$ cat src/rtl/slt_serial_16bit.sv
// slt_serial_16bit: bit-serial 16-bit magnitude comparator.
// Scans the captured operands MSB first, one bit per clock, and reports
// less-than / equal / greater-than as 16'h0001 / 16'h0000 words.
// SIGNED=1 selects a two's-complement compare (sign bit decision inverted).
// Optional feature macro: SLT_EARLY_EXIT_EN -- when defined the scan ends on
// the first differing bit; otherwise every scan covers all 16 bits.
module slt_serial_16bit (
  input  logic        clk,
  input  logic        rst,
  input  logic        START,
  input  logic        SIGNED,
  input  logic [15:0] RS,
  input  logic [15:0] RT,
  output logic        BUSY,
  output logic        DONE,
  output logic [15:0] LT_O,
  output logic [15:0] EQ_O,
  output logic [15:0] GT_O
);

  localparam logic [1:0] S_IDLE = 2'd0;
  localparam logic [1:0] S_SCAN = 2'd1;
  localparam logic [1:0] S_DONE = 2'd2;

  // Decision latched at the most significant differing bit.
  localparam logic [1:0] D_NONE = 2'd0;
  localparam logic [1:0] D_LT   = 2'd1;
  localparam logic [1:0] D_GT   = 2'd2;

  logic [1:0]  state_q, state_d;
  logic [3:0]  idx_q, idx_d;
  logic [15:0] rs_q, rs_d;
  logic [15:0] rt_q, rt_d;
  logic        signed_q, signed_d;
  logic [1:0]  dec_q, dec_d;
  logic [15:0] lt_q, lt_d;
  logic [15:0] eq_q, eq_d;
  logic [15:0] gt_q, gt_d;

  logic        bit_rs;
  logic        bit_rt;
  logic        bit_differ;
  logic        bit_is_lt;
  logic [1:0]  bit_dec;
  logic [1:0]  final_dec;
  logic        last_bit;
  logic        terminate;

  // Per-bit decision for the bit currently under the scan index.
  always_comb begin
    bit_rs     = rs_q[idx_q];
    bit_rt     = rt_q[idx_q];
    bit_differ = bit_rs ^ bit_rt;
    // In a signed compare the sign bit carries negative weight, so a 1 in RS
    // at bit 15 means RS is the smaller operand.
    bit_is_lt  = (~bit_rs & bit_rt) ^ (signed_q & (idx_q == 4'd15));
    bit_dec    = bit_differ ? (bit_is_lt ? D_LT : D_GT) : D_NONE;
    // An earlier (more significant) decision always wins.
    final_dec  = (dec_q != D_NONE) ? dec_q : bit_dec;
    last_bit   = (idx_q == 4'd0);
`ifdef SLT_EARLY_EXIT_EN
    terminate  = last_bit | bit_differ;
`else
    terminate  = last_bit;
`endif
  end

  // Next-state logic: operand capture, scan stepping and result update.
  always_comb begin
    // NOTE: every variable gets a default here so no path can infer a latch.
    state_d  = state_q;
    idx_d    = idx_q;
    rs_d     = rs_q;
    rt_d     = rt_q;
    signed_d = signed_q;
    dec_d    = dec_q;
    lt_d     = lt_q;
    eq_d     = eq_q;
    gt_d     = gt_q;

    case (state_q)
      S_IDLE, S_DONE: begin
        if (START) begin
          state_d  = S_SCAN;
          idx_d    = 4'd15;
          rs_d     = RS;
          rt_d     = RT;
          signed_d = SIGNED;
          dec_d    = D_NONE;
          lt_d     = 16'h0000;
          eq_d     = 16'h0000;
          gt_d     = 16'h0000;
        end else begin
          state_d  = S_IDLE;
        end
      end
      S_SCAN: begin
        // START is deliberately ignored while scanning.
        dec_d = final_dec;
        idx_d = idx_q - 4'd1;
        if (terminate) begin
          state_d = S_DONE;
          idx_d   = 4'd15;
          lt_d    = {15'd0, final_dec == D_LT};
          eq_d    = {15'd0, final_dec == D_NONE};
          gt_d    = {15'd0, final_dec == D_GT};
        end
      end
      default: begin
        state_d = S_IDLE;
        idx_d   = 4'd15;
      end
    endcase
  end

  // State registers with asynchronous active-high reset.
  always_ff @(posedge clk or posedge rst) begin
    if (rst) begin
      state_q  <= S_IDLE;
      idx_q    <= 4'd15;
      rs_q     <= 16'h0000;
      rt_q     <= 16'h0000;
      signed_q <= 1'b0;
      dec_q    <= D_NONE;
      lt_q     <= 16'h0000;
      eq_q     <= 16'h0000;
      gt_q     <= 16'h0000;
    end else begin
      // NOTE: non-blocking assignments so every flop samples pre-edge values.
      state_q  <= state_d;
      idx_q    <= idx_d;
      rs_q     <= rs_d;
      rt_q     <= rt_d;
      signed_q <= signed_d;
      dec_q    <= dec_d;
      lt_q     <= lt_d;
      eq_q     <= eq_d;
      gt_q     <= gt_d;
    end
  end

  // Outputs are direct decodes of registered state.
  always_comb begin
    BUSY = (state_q == S_SCAN);
    DONE = (state_q == S_DONE);
    LT_O = lt_q;
    EQ_O = eq_q;
    GT_O = gt_q;
  end

endmodule

$ cat config.mk
export PLATFORM = ihp-sg13g2
export DESIGN_NAME = slt_serial_16bit
export DESIGN_NICKNAME = d
export VERILOG_FILES = /design/src/rtl/slt_serial_16bit.sv
export SDC_FILE = /design/constraint.sdc
export NUM_CORES = 1
export LEC_CHECK = 0
export ABC_AREA = 1
export BUFFER_PORTS_ARGS = -buffer_cell sg13g2_buf_2
export CELL_PAD_IN_SITES_DETAIL_PLACEMENT = 1
export CELL_PAD_IN_SITES_GLOBAL_PLACEMENT = 1
export CORE_MARGIN = 24
export CORE_UTILIZATION = 35
export DETAILED_ROUTE_END_ITERATION = 10
export PLACE_DENSITY = 0.72
export SETUP_SLACK_MARGIN = 0.02
export SYNTH_ARGS = -nofsm -noshare
export SYNTH_HDL_FRONTEND = slang
export SYNTH_SLANG_ARGS = --single-unit
$ cat constraint.sdc
create_clock -name clk -period 1.4 [get_ports clk]
set_clock_uncertainty 0.05 [all_clocks]
set_input_delay 0.28 -clock clk [delete_from_list [all_inputs] [get_ports clk]]
set_output_delay 0.28 -clock clk [all_outputs]
set_load 0.02 [all_outputs]
After elaboration in Yosys (flattened, before gate mapping)

Cells that the tools add are included.

$add $sub $neg: 1
$lt $le $gt $ge: 1
Eq/ne operators: 7
Mux-type cells: 22
Bitwise operators: 5
Reduce and logical (&&, ||, !) cells: 9

Operator list:

| cell                                                       | number |
|---|---|
| one-hot mux 16 bit (2 select lines)                        | 3 |
| two-way mux 16 bit                                         | 4 |
| two-way mux 2 bit                                          | 5 |
| binary-select mux 1 bit (select 4 bit)                     | 2 |
| two-way mux 4 bit                                          | 2 |
| one-hot mux 2 bit (2 select lines)                         | 2 |
| one-hot mux 4 bit (2 select lines)                         | 1 |
| less-than comparator 4 x 5 -> 1 bit, second input constant | 1 |
| == test 2 x 1 -> 1 bit, second input constant              | 2 |
| == test 2 bit, second input constant                       | 2 |
| == test 4 bit, second input constant                       | 1 |
| logical NOT 2 bit                                          | 2 |
| logical NOT 4 bit                                          | 1 |
| AND reduction 2 bit                                        | 2 |
| nonzero test 2 bit                                         | 2 |
| subtractor 4 x 1 -> 4 bit, second input constant           | 1 |
| two-way mux 1 bit                                          | 3 |
| AND reduction 3 bit                                        | 1 |
| bitwise AND 1 bit                                          | 2 |
| != test 2 x 1 -> 1 bit, second input constant              | 1 |
| != test 2 bit, second input constant                       | 1 |
| OR reduction 2 bit                                         | 1 |
| bitwise XOR 1 bit                                          | 2 |
| inverter 1 bit                                             | 1 |

Register bits after elaboration: 89
Bits of input ports: 36
Output and inout port bits: 50
Word-level logic and storage cells: 54

Logic depth before layout (Yosys ltp)

Gate-level depths: netlist (run 1).

Depth after elaboration: 11
Mapped depth: 18
Gate-level depth less buffers: 17

Least setup slack after synthesis (run 1)

OpenSTA, ideal clock, no wires.

Kind: reg-to-reg
Start: register idx_q[0]
End: register gt_q[0], in the netlist GT_O[0]
Library setup time: 118 ps
Arrival: 1073 ps
Required time: 1232 ps
Slack: 159 ps
Stages on the path, launching flop included: 18
Buffers on the path: 1
Period minus slack after synthesis: 1241 ps
Path through: dfrbpq_1 buf_16 inv_8 nand2_2 nor2b_1 nor2_1 nand2_1 nand2_1 nand2_2 a21oi_2 nand2_2 nand2_1 nand2_1 nand2_2 nand2_1 nor2_1 nand2_1 nand2_1

Word-level cells in the longest chain between the ends: 11
Elaborated cells on any way between the ends: 19
Classes of those cells: 3 x eq/ne; 9 x mux; 5 x bitwise; 2 x reduce/logical

Ends and longest elaborated chain:

| item                                    | line | text |
|---|---|---|
| from (decl)                             | 31   | `logic [3:0] idx_q, idx_d;` |
| from (signal assigned)                  | 131  | `idx_q <= idx_d;` |
| binary-select mux 1 bit (select 4 bit)  | 51   | `bit_rs = rs_q[idx_q];` |
| two-way mux 1 bit (not written as such) | 51   |  |
| inverter 1 bit                          | 56   | `bit_is_lt = (~bit_rs & bit_rt) ^ (signed_q & (idx_q == 4'd15));` |
| bitwise AND 1 bit                       | 56   |  |
| bitwise XOR 1 bit                       | 56   |  |
| two-way mux 2 bit (2 in series)         | 57   | `bit_dec = bit_differ ? (bit_is_lt ? D_LT : D_GT) : D_NONE;` |
| two-way mux 2 bit                       | 59   | `final_dec = (dec_q != D_NONE) ? dec_q : bit_dec;` |
| == test 2 bit                           | 106  | `gt_d = {15'd0, final_dec == D_GT};` |
| two-way mux 16 bit                      | 101  | `if (terminate) begin` |
| one-hot mux 16 bit (2 select lines)     | 81   | `case (state_q)` |
| to (signal assigned)                    | 138  | `gt_q <= gt_d;` |
| to (decl)                               | 38   | `logic [15:0] gt_q, gt_d;` |

Parallel ways exist; a longest one is shown, timed or not. The select of a mux whose other input is x is not followed.
A chain may end at the register's enable or synchronous reset.

Worst setup path in the final report (run 1)

Start: register idx_q[0]
End: register lt_q[0], in the netlist LT_O[0]

Word-level cells in the longest chain between the ends: 11
Elaborated cells on any way between the ends: 19
Classes of those cells: 3 x eq/ne; 9 x mux; 5 x bitwise; 2 x reduce/logical

Ends and longest elaborated chain:

| item                                    | line | text |
|---|---|---|
| binary-select mux 1 bit (select 4 bit)  | 51   |  |
| two-way mux 1 bit (not written as such) | 51   |  |
| inverter 1 bit                          | 56   |  |
| bitwise AND 1 bit                       | 56   |  |
| bitwise XOR 1 bit                       | 56   |  |
| two-way mux 2 bit (2 in series)         | 57   |  |
| two-way mux 2 bit                       | 59   |  |
| == test 2 x 1 -> 1 bit                  | 104  | `lt_d = {15'd0, final_dec == D_LT};` |
| two-way mux 16 bit                      | 101  |  |
| one-hot mux 16 bit (2 select lines)     | 81   |  |
| to (signal assigned)                    | 136  | `lt_q <= lt_d;` |
| to (decl)                               | 36   | `logic [15:0] lt_q, lt_d;` |

Parallel ways exist; a longest one is shown, timed or not. The select of a mux whose other input is x is not followed.

==> out/metrics.cfg, run 1 <==
[outcome]
status=finished clean

[floorplan]
initial_utilization_pct=37.1
tap_cells=0
dieWidth_um=160
die_y_um=160
ios=86
row_count=28
die_area_um2=25600
coreArea_um2=11800

[critical_path]
cp_max_fo=5
worst_ep_required_time_ns=1.46
rr_worst_depth=15
rr_startpoint=idx_q[0]
end_kind=flop
r2r_slack_ns=0.03
arrival_ns=1.44
timing.rr.end=LT_O[0]
cp-start-kind=flop
worstSetupPathType=reg2reg

[logic_synthesis]
synth.yosys.warnings=1
syn_avg_cell_area_um2=14.8
ys_seq_area_share_pct=49.1
synthCells=297
synth.area.top_cells=dfrbpq_1 49%, nand2_1 11%, mux2_1 9.1%
synth_top_area_share_pct=49.1
yosysTopAreaCell=dfrbpq_1
synth_ff_type=dfrbpq_1
ys_ff_latch=44
yosysUniqueCellTypes=22
synth_common_cells=66 x nand2_1, 50 x buf_1, 44 x dfrbpq_1
syn_area_um2=4390
synth_most_common_cell=nand2_1

[cts]
cts_root_buf=buf_4
cts_tree=built
path_clk_slew_ns=0.05
clk_path_buf_depth=2
cts.sinks=44
ctsHoldBuffers=0
clock_latency_ns=0.23
htreeDepth=3
cts-buffers-inserted=9

[sta]
fin_setup_tns_ns=0
finalHoldViolCount=0
drv_fanout=0
max-slew-margin-rel_pct=91.2
slew_violations=0
whs_ns=0.158
setup-violations-final=0
period_needed_ns=1.37
tightest_slew_ns=0.222
fmax_mhz=729
grt_setup_unrepaired=true
post-route-period-util_pct=98.0

[power]
p_per_area_nw_per_um2=990
ir_drop_mv=7.12
swShare_pct=29.8
switchingPower_mw=1.55
finalPower_mw=5.20
leakage_nw=402
share_comb_of_total_power_pct=38.1
clock_power_share_pct=10.1
seq_power_share_pct=51.8
p_int_mw=3.65

[cells_and_area]
insertedDiodeCount=0
syn_to_final_growth_pct=19.7
post-route-util_pct=44.4
drive_gt1_share_pct=30.9
seq_area_um2=2160
fillers=860
nets=406
multi_input_area_um2=1760
fin_cells=372

[routing]
drcViolationCount=0
wirelength_mm=9.17
viasPerCell=4.91
highest_layer=Metal4
routed-wl-metal4_um=87
wl_metal2_mm=5.09
detail_route.wl_per_cell_um=24.6
drtAntennaViolNets=0
wl_metal3_mm=3.99
first_pass_iters=4
drtIter0Drc=103
vias=1826

[min_path]
min_delay_worst_endpoint=rt_q[12]
whs_path_depth=3
hold_class=in2reg
min-delay-start=RT[12]

[placed_design]
dp_hpwl_mm=7.54
gp_congestion=0.511
dpl.cell_count=356
io_buffer_count=40

[grt]
grt_pass1_vias=2108
grt_use_total_pct=4.96
antenna_found_initial=0
gr-total-overflow=0
grt_pass1_wl_mm=14.0
grt_max_degree=9

[job]
max_cap_violations=0

-- sequential cells by signal, indices dropped and copies added, names as in the netlist --
register / flops
LT_O: 1
state_q: 2
GT_O: 1
idx_q: 4
dec_q: 2
rs_q: 16
EQ_O: 1
rt_q: 16
signed_q: 1
-- kinds of logic (layout without fill, tap and decap cells) --
| kind of cell | Yosys count | after routing | synth area share [%] |
|---|---|---|---|
| multiplexers | 22 | 22 | 9.09 |
| buffers and inverters | 80 | 111 | 13.6 |
| other | 1 | 45 | 0.165 |
| flip-flops | 44 | 44 | 49.1 |
| AND/OR/NAND/NOR | 121 | 121 | 21.7 |
| AO/OA/AOI/OAI | 29 | 29 | 6.32 |
-- cells in the final DEF, fill, tap and decap left out --
cell type	n
dfrbpq_1	41
dfrbpq_2	3
nor2b_2	3
inv_4	1
nor2_2	8
buf_1	15
nor3_2	2
nor2b_1	3
nand2b_1	4
inv_2	3
buf_4	9
a21oi_2	3
nand4_1	1
a21oi_1	8
buf_2	50
nand2_1	47
nand3_1	9
a22oi_1	2
o21ai_1	16
nor3_1	1
inv_8	1
tielo	45
nor2_1	16
mux2_1	22
inv_1	27
buf_8	5
nand2_2	27
-- area by class of cell --
type	instances	area share, %
Clock buffer	9	2.49
Clock inverter	4	0.415
Inverter	28	3.35
Multi-Input combinational cell	172	33.4
Sequential cell	44	41.1
Tie cell	45	6.22
Timing Repair Buffer	70	13.0
-- layer usage --
| layer | up-vias | track usage [%] |
|---|---|---|
| Metal5 | - | 0 |
| Metal4 | 0 | 0 |
| Metal3 | 15 | 7.83 |
| Metal2 | 777 | 12.5 |
| Metal1 | 1034 | - |
-- worst max-delay path: stages, from the launching register on --
cell and delay [ns]:
dfrbpq_2 0.25, nand2_2 0.08, buf_8 0.09, nor2_1 0.05, nor2_1 0.04, nand2_1 0.03
nand2_1 0.06, nand2_2 0.06, inv_2 0.03, nand2_2 0.04, nand2_2 0.09, nand2_2 0.04
nand3_1 0.12, a21oi_2 0.10, nand2_1 0.07, nand2_1 0.03
-- how the worst max path moves through the flow --
| stage | to | cells past startpoint | slack (ns) | startpoint |
|---|---|---|---|---|
| 2_1_floorplan | EQ_O[0] | 1 | 0.09 | rst |
| 3_3_place_gp | GT_O[0] | 15 | 0.02 | idx_q[0] |
| 3_5_place_dp | GT_O[0] | 15 | -0.06 | idx_q[0] |
| 4_1_cts | LT_O[0] | 15 | 0.02 | idx_q[0] |
| 5_1_grt | LT_O[0] | 14 | -0.08 | idx_q[0] |
| 6_report | LT_O[0] | 15 | 0.03 | idx_q[0] |
-- stage by stage --
stage / worst slack, ns / instance area [um2]
after floorplan: 0.0944 / 4710
after global placement: 0.0157 / 4900
after detailed placement: -0.0643 / 4900
after CTS: 0.0229 / 5080
after global routing: -0.0765 / 5250
final: 0.0276 / 5250
-- power by group through the flow --
| stage | clock (mW) | combinational (mW) | sequential (mW) |
|---|---|---|---|
| 2_1_floorplan | 0 | 1.34 | 2.63 |
| 3_3_place_gp | 0 | 1.67 | 2.70 |
| 3_5_place_dp | 0 | 1.70 | 2.71 |
| 4_1_cts | 0.545 | 1.75 | 2.70 |
| 5_1_grt | 0.596 | 2.22 | 2.75 |
| 6_report | 0.524 | 1.98 | 2.69 |
-- what timing repair did --
item / 4_1_cts / 5_1_grt
gates resized for setup: 9 / 36
setup buffers: 1 / 2
pin swaps: 4 / 7
setup endpoints to repair: 5 / 5
Power figures use the tool's default switching activity.
==> inputs of run 2 (changes only) <==
--- a/config.mk
+++ b/config.mk
@@ -10,9 +10,9 @@
 export CELL_PAD_IN_SITES_DETAIL_PLACEMENT = 1
 export CELL_PAD_IN_SITES_GLOBAL_PLACEMENT = 1
 export CORE_MARGIN = 24
-export CORE_UTILIZATION = 35
+export CORE_UTILIZATION = 39
 export DETAILED_ROUTE_END_ITERATION = 10
-export PLACE_DENSITY = 0.72
+export PLACE_DENSITY = 0.8
 export SETUP_SLACK_MARGIN = 0.02
 export SYNTH_ARGS = -nofsm -noshare
 export SYNTH_HDL_FRONTEND = slang
==> out/metrics.cfg, run 2 (synthesis results as in run 1) <==
[sta]
tightest_slew_ns=0.231
grt_setup_unrepaired=true
max-slew-margin-rel_pct=90.8
fin_ws_ns=-0.0421
fmax_mhz=693
drv_fanout=0
post-route-period-util_pct=103
finalHoldViolCount=0
period_needed_ns=1.44
whs_ns=0.163
setup-violations-final=3
slew_violations=0

[critical_path]
timing.rr.end=EQ_O[0]
worstSetupPathType=reg2reg
max_stage_delay_ns=0.26
worst_ep_required_time_ns=1.46
crit_buf_inv=1
arrival_ns=1.50
crit_top_cell=nand2_2
path_cells=inv_8 > nand2_2 > nor2_2 > nor2_2 > nand2_1 > nand2_2 > nand2_2 > a21oi_2 > nand2_2 > nand2_2 > nand3_1 > a21oi_2 > nand2_2 > nand2_1
cp_top_family=simple AND/OR/NAND/NOR gates
cp_max_fo=5
crit_slowest_cell=dfrbpq_2
r2r_slack_ns=-0.04
rr_worst_depth=14
rr_startpoint=idx_q[0]
cp-start-kind=flop
end_kind=flop

[routing]
drtIter0Drc=81
routed-wl-metal4_um=33
vias=1876
wl_metal2_mm=5.27
viasPerCell=5.03
highest_layer=Metal4
drcViolationCount=0
detail_route.wl_per_cell_um=24.7
wirelength_mm=9.22
drtAntennaViolNets=0
first_pass_iters=4
wl_metal3_mm=3.92

[floorplan]
ios=86
coreArea_um2=10800
initial_utilization_pct=40.5
dieWidth_um=154
row_count=27
tap_cells=0
die_area_um2=23700
die_y_um=154

[job]
max_cap_violations=0

[cts]
cts.sinks=44
ctsHoldBuffers=0
path_clk_slew_ns=0.05
htreeDepth=3
cts_root_buf=buf_4
cts_tree=built
clock_latency_ns=0.23
clk_path_buf_depth=2
cts-buffers-inserted=9

[grt]
grt_max_degree=9
gr-total-overflow=0
grt_pass1_wl_mm=14.2
grt_use_total_pct=5.41
grt_pass1_vias=2124
antenna_found_initial=0

[placed_design]
pre_cts_slack_ns=-0.0664
gp_congestion=0.518
dp_hpwl_mm=7.65
placed_cell_area_um2=4880
io_buffer_count=40

[outcome]
violations=negative setup slack
status=finished, violations left

[min_path]
whs_path_depth=3
min_delay_worst_endpoint=rt_q[13]
min-delay-start=RT[13]
hold_class=in2reg

[cells_and_area]
insertedDiodeCount=0
syn_to_final_growth_pct=19.6
final_cell_mix=50 x nand2_1, 49 x buf_2, 45 x tielo, 41 x dfrbpq_1, 27 x inv_1
finalInstanceArea_um2=5250
top_regs=rs_q (16), rt_q (16), idx_q (4)
nets=407
final_common_cell=nand2_1
fillers=772
drive_gt1_share_pct=30.6

[power]
leakage_nw=339
ir_drop_mv=9.73
p_per_area_nw_per_um2=989

==> run 2: cell count changes in the layout (fill, tap and decap cells not counted), moves of 2 or more <==
cell and delta:
nand2_1 +3, nand2_2 -3, a21oi_1 -2, a21oi_2 +2, buf_1 +2
==> run 2: power by group <==
group / switching [mW] / total [mW] / internal (mW)
Combinational: 1.06 / 1.97 / 0.910
Sequential: 0.222 / 2.70 / 2.48
Clock: 0.274 / 0.519 / 0.245
==> run 2: metrics by stage <==
| stage | instances | TNS (ns) | utilization, % | power, mW |
|---|---|---|---|---|
| after CTS | 371 | 0 | 47.0 | 5.00 |
| after global placement | 356 | -0.00309 | 45.1 | 4.34 |
| after detailed placement | 356 | -0.192 | 45.1 | 4.40 |
| after global routing | 373 | -0.498 | 48.5 | 5.55 |
| final | 373 | -0.0960 | 48.5 | 5.19 |
| after floorplan | 341 | 0 | - | 3.97 |
==> run 2: repair_timing <==
item                                   CTS  global route
endpoints found under the hold margin    0             0
setup endpoints to repair                5             5
pin swaps                                1            15
resized for setup                       12            32
setup buffers                            2             3
==> run 2: final cells by class <==
class / instances / area (um2) / share of cell area [%]
timing repair buffer: 71 / 677 / 12.9
tie: 45 / 327 / 6.22
inverter: 28 / 172 / 3.28
multi-input combinational: 172 / 1760 / 33.5
clock inverter: 4 / 21.8 / 0.415
clock buffer: 9 / 131 / 2.49
sequential: 44 / 2160 / 41.2
==> run 2: tightest hold or removal path, delay by kind of cell <==
| family | cells | cell delay (ns) |
|---|---|---|
| AO/OA/AOI/OAI | 1 | 0.04 |
| buffers and inverters | 1 | 0.06 |
| AND/OR/NAND/NOR | 1 | 0.03 |
==> run 2: worst max path at each step <==
| stage | cells after the start | end | startpoint |
|---|---|---|---|
| detailed placement | 13 | LT_O[0] | idx_q[0] |
| CTS | 16 | GT_O[0] | idx_q[0] |
| finish | 14 | EQ_O[0] | idx_q[0] |
| global route | 14 | EQ_O[0] | idx_q[0] |
| floorplan | 1 | EQ_O[0] | rst |
| global placement | 15 | GT_O[0] | idx_q[2] |
==> run 2: metal layers <==
layer	vias to the layer above	GRT usage (%)
Metal1	1030	-
Metal2	831	13.9
Metal3	15	8.36
Metal4	0	0
Metal5	-	0
==> inputs of run 3 (changes only) <==
--- a/config.mk
+++ b/config.mk
@@ -12,7 +12,7 @@
 export CORE_MARGIN = 24
 export CORE_UTILIZATION = 39
 export DETAILED_ROUTE_END_ITERATION = 10
-export PLACE_DENSITY = 0.8
+export PLACE_DENSITY = 0.83
 export SETUP_SLACK_MARGIN = 0.02
 export SYNTH_ARGS = -nofsm -noshare
 export SYNTH_HDL_FRONTEND = slang
==> out/metrics.cfg, run 3 (synthesis results as in run 1) <==
[outcome]
status=finished clean

[critical_path]
arrival_ns=1.47
cp_max_fo=5
cp-start-kind=flop
end_kind=flop
crit_top_cell=nand2_2
crit_buf_inv=3
cp_top_family=simple AND/OR/NAND/NOR gates
path_cells=nand2_2 > buf_8 > nor2_2 > nor2_1 > nand2_1 > nand2_1 > nand2_2 > inv_2 > nand2_2 > buf_1 > nand3_1 > nand2_1 > nand2_2 > nand2_2 > nor2_2 > nand2_2 > nand2_2
worstSetupPathType=reg2reg
crit_slowest_cell=dfrbpq_2
max_stage_delay_ns=0.24
worst_ep_required_time_ns=1.47

[floorplan]
ios=86
tap_cells=0
coreArea_um2=10800
dieWidth_um=154
initial_utilization_pct=40.5
row_count=27
die_y_um=154
die_area_um2=23700

[sta]
post-route-period-util_pct=99.7
grt_setup_unrepaired=true
drv_fanout=0
finalHoldViolCount=0
tightest_slew_ns=0.234
fmax_mhz=717
period_needed_ns=1.40
max-slew-margin-rel_pct=90.7
setup-violations-final=0
slew_violations=0

[job]
max_cap_violations=0

[grt]
grt_use_total_pct=5.35
antenna_found_initial=0
grt_pass1_wl_mm=13.8
gr-total-overflow=0
grt_pass1_vias=2054
grt_max_degree=9

[cells_and_area]
final_cell_mix=52 x nand2_1, 47 x buf_2, 45 x tielo, 41 x dfrbpq_1, 27 x inv_1
syn_to_final_growth_pct=19.6
final_common_cell=nand2_1
insertedDiodeCount=0
fillers=786
top_regs=rs_q (16), rt_q (16), idx_q (4)
nets=409
drive_gt1_share_pct=29.1
post-route-util_pct=48.5

[power]
finalPower_mw=5.21
p_per_area_nw_per_um2=992
ir_drop_mv=8.67
leakage_nw=338

[routing]
viasPerCell=5.02
drtIter0Drc=117
wirelength_mm=9.30
drtAntennaViolNets=0
drcViolationCount=0
first_pass_iters=4
vias=1881
detail_route.wl_per_cell_um=24.8

[cts]
cts_root_buf=buf_4
path_clk_slew_ns=0.05
cts_tree=built
clock_latency_ns=0.23
htreeDepth=3
clk_path_buf_depth=2
cts-buffers-inserted=9
cts.sinks=44

[placed_design]
io_buffer_count=40
gp_congestion=0.512
dp_hpwl_mm=7.61

[min_path]
hold_class=in2reg

[run 3: metrics by stage]
| step | worst slack [ns] | hold WS [ns] | std cells | setup TNS, ns | cell area, um2 |
|---|---|---|---|---|---|
| CTS | 0.0206 | 0.148 | 370 | 0 | 5060 |
| global route | -0.114 | 0.138 | 375 | -0.438 | 5250 |
| detailed placement | -0.0661 | 0.242 | 357 | -0.114 | 4870 |
| finish | 0.00471 | 0.159 | 375 | 0 | 5250 |
| floorplan | 0.0944 | 0.228 | 341 | 0 | 4710 |
| global placement | 0.0178 | 0.235 | 357 | 0 | 4870 |
[run 3: power by group]
| group | switching (mW) | internal [mW] | total (mW) |
|---|---|---|---|
| registers | 0.217 | 2.48 | 2.70 |
| clock network | 0.279 | 0.245 | 0.524 |
| logic | 1.07 | 0.912 | 1.99 |
| total | 1.57 | 3.64 | 5.21 |
[run 3: worst register-to-register path, stage delays in order (launching register included)]
cell,delay [ns]
dfrbpq_2,0.24
nand2_2,0.07
buf_8,0.08
nor2_2,0.03
nor2_1,0.06
nand2_1,0.05
nand2_1,0.05
nand2_2,0.07
inv_2,0.03
nand2_2,0.05
buf_1,0.09
nand3_1,0.05
nand2_1,0.08
nand2_2,0.06
nand2_2,0.06
nor2_2,0.08
nand2_2,0.06
nand2_2,0.03
[run 3: area by class of cell]
cell class | instances | area, um2 | share of cell area, %
clock buffer | 9 | 131 | 2.49
sequential | 44 | 2160 | 41.2
inverter | 28 | 172 | 3.28
timing repair buffer | 73 | 680 | 13.0
clock inverter | 4 | 21.8 | 0.415
tie | 45 | 327 | 6.22
multi-input combinational | 172 | 1750 | 33.4
[run 3: repair_timing]
item,4_1_cts,5_1_grt
gates resized for setup,13,30
hold endpoints to repair,0,0
pin swaps,4,14
setup endpoints to repair,5,5
setup buffers,0,5
hold buffers,0,0
[run 3: path summary, 6_finish.rpt]
check	startpoint	to	slack [ns]	cells past startpoint
min	RT[12]	rt_q[12]	0.16	3
max reg2reg	idx_q[0]	EQ_O[0]	0.005	17
max	idx_q[0]	EQ_O[0]	0.005	17
max in group asynchronous	rst	rt_q[10]	0.65	3
min in group asynchronous	rst	rs_q[0]	0.36	2
min reg2reg	LT_O[0]	LT_O[0]	0.25	2
[run 3: layer usage]
metal	share of wire, %	global-route usage, %	up-vias	wire [um]
Metal3	43	8.27	18	3980
Metal1	-	-	1045	-
Metal4	1.1	0	0	98
Metal2	56	13.8	818	5230
Metal5	0	0	-	0
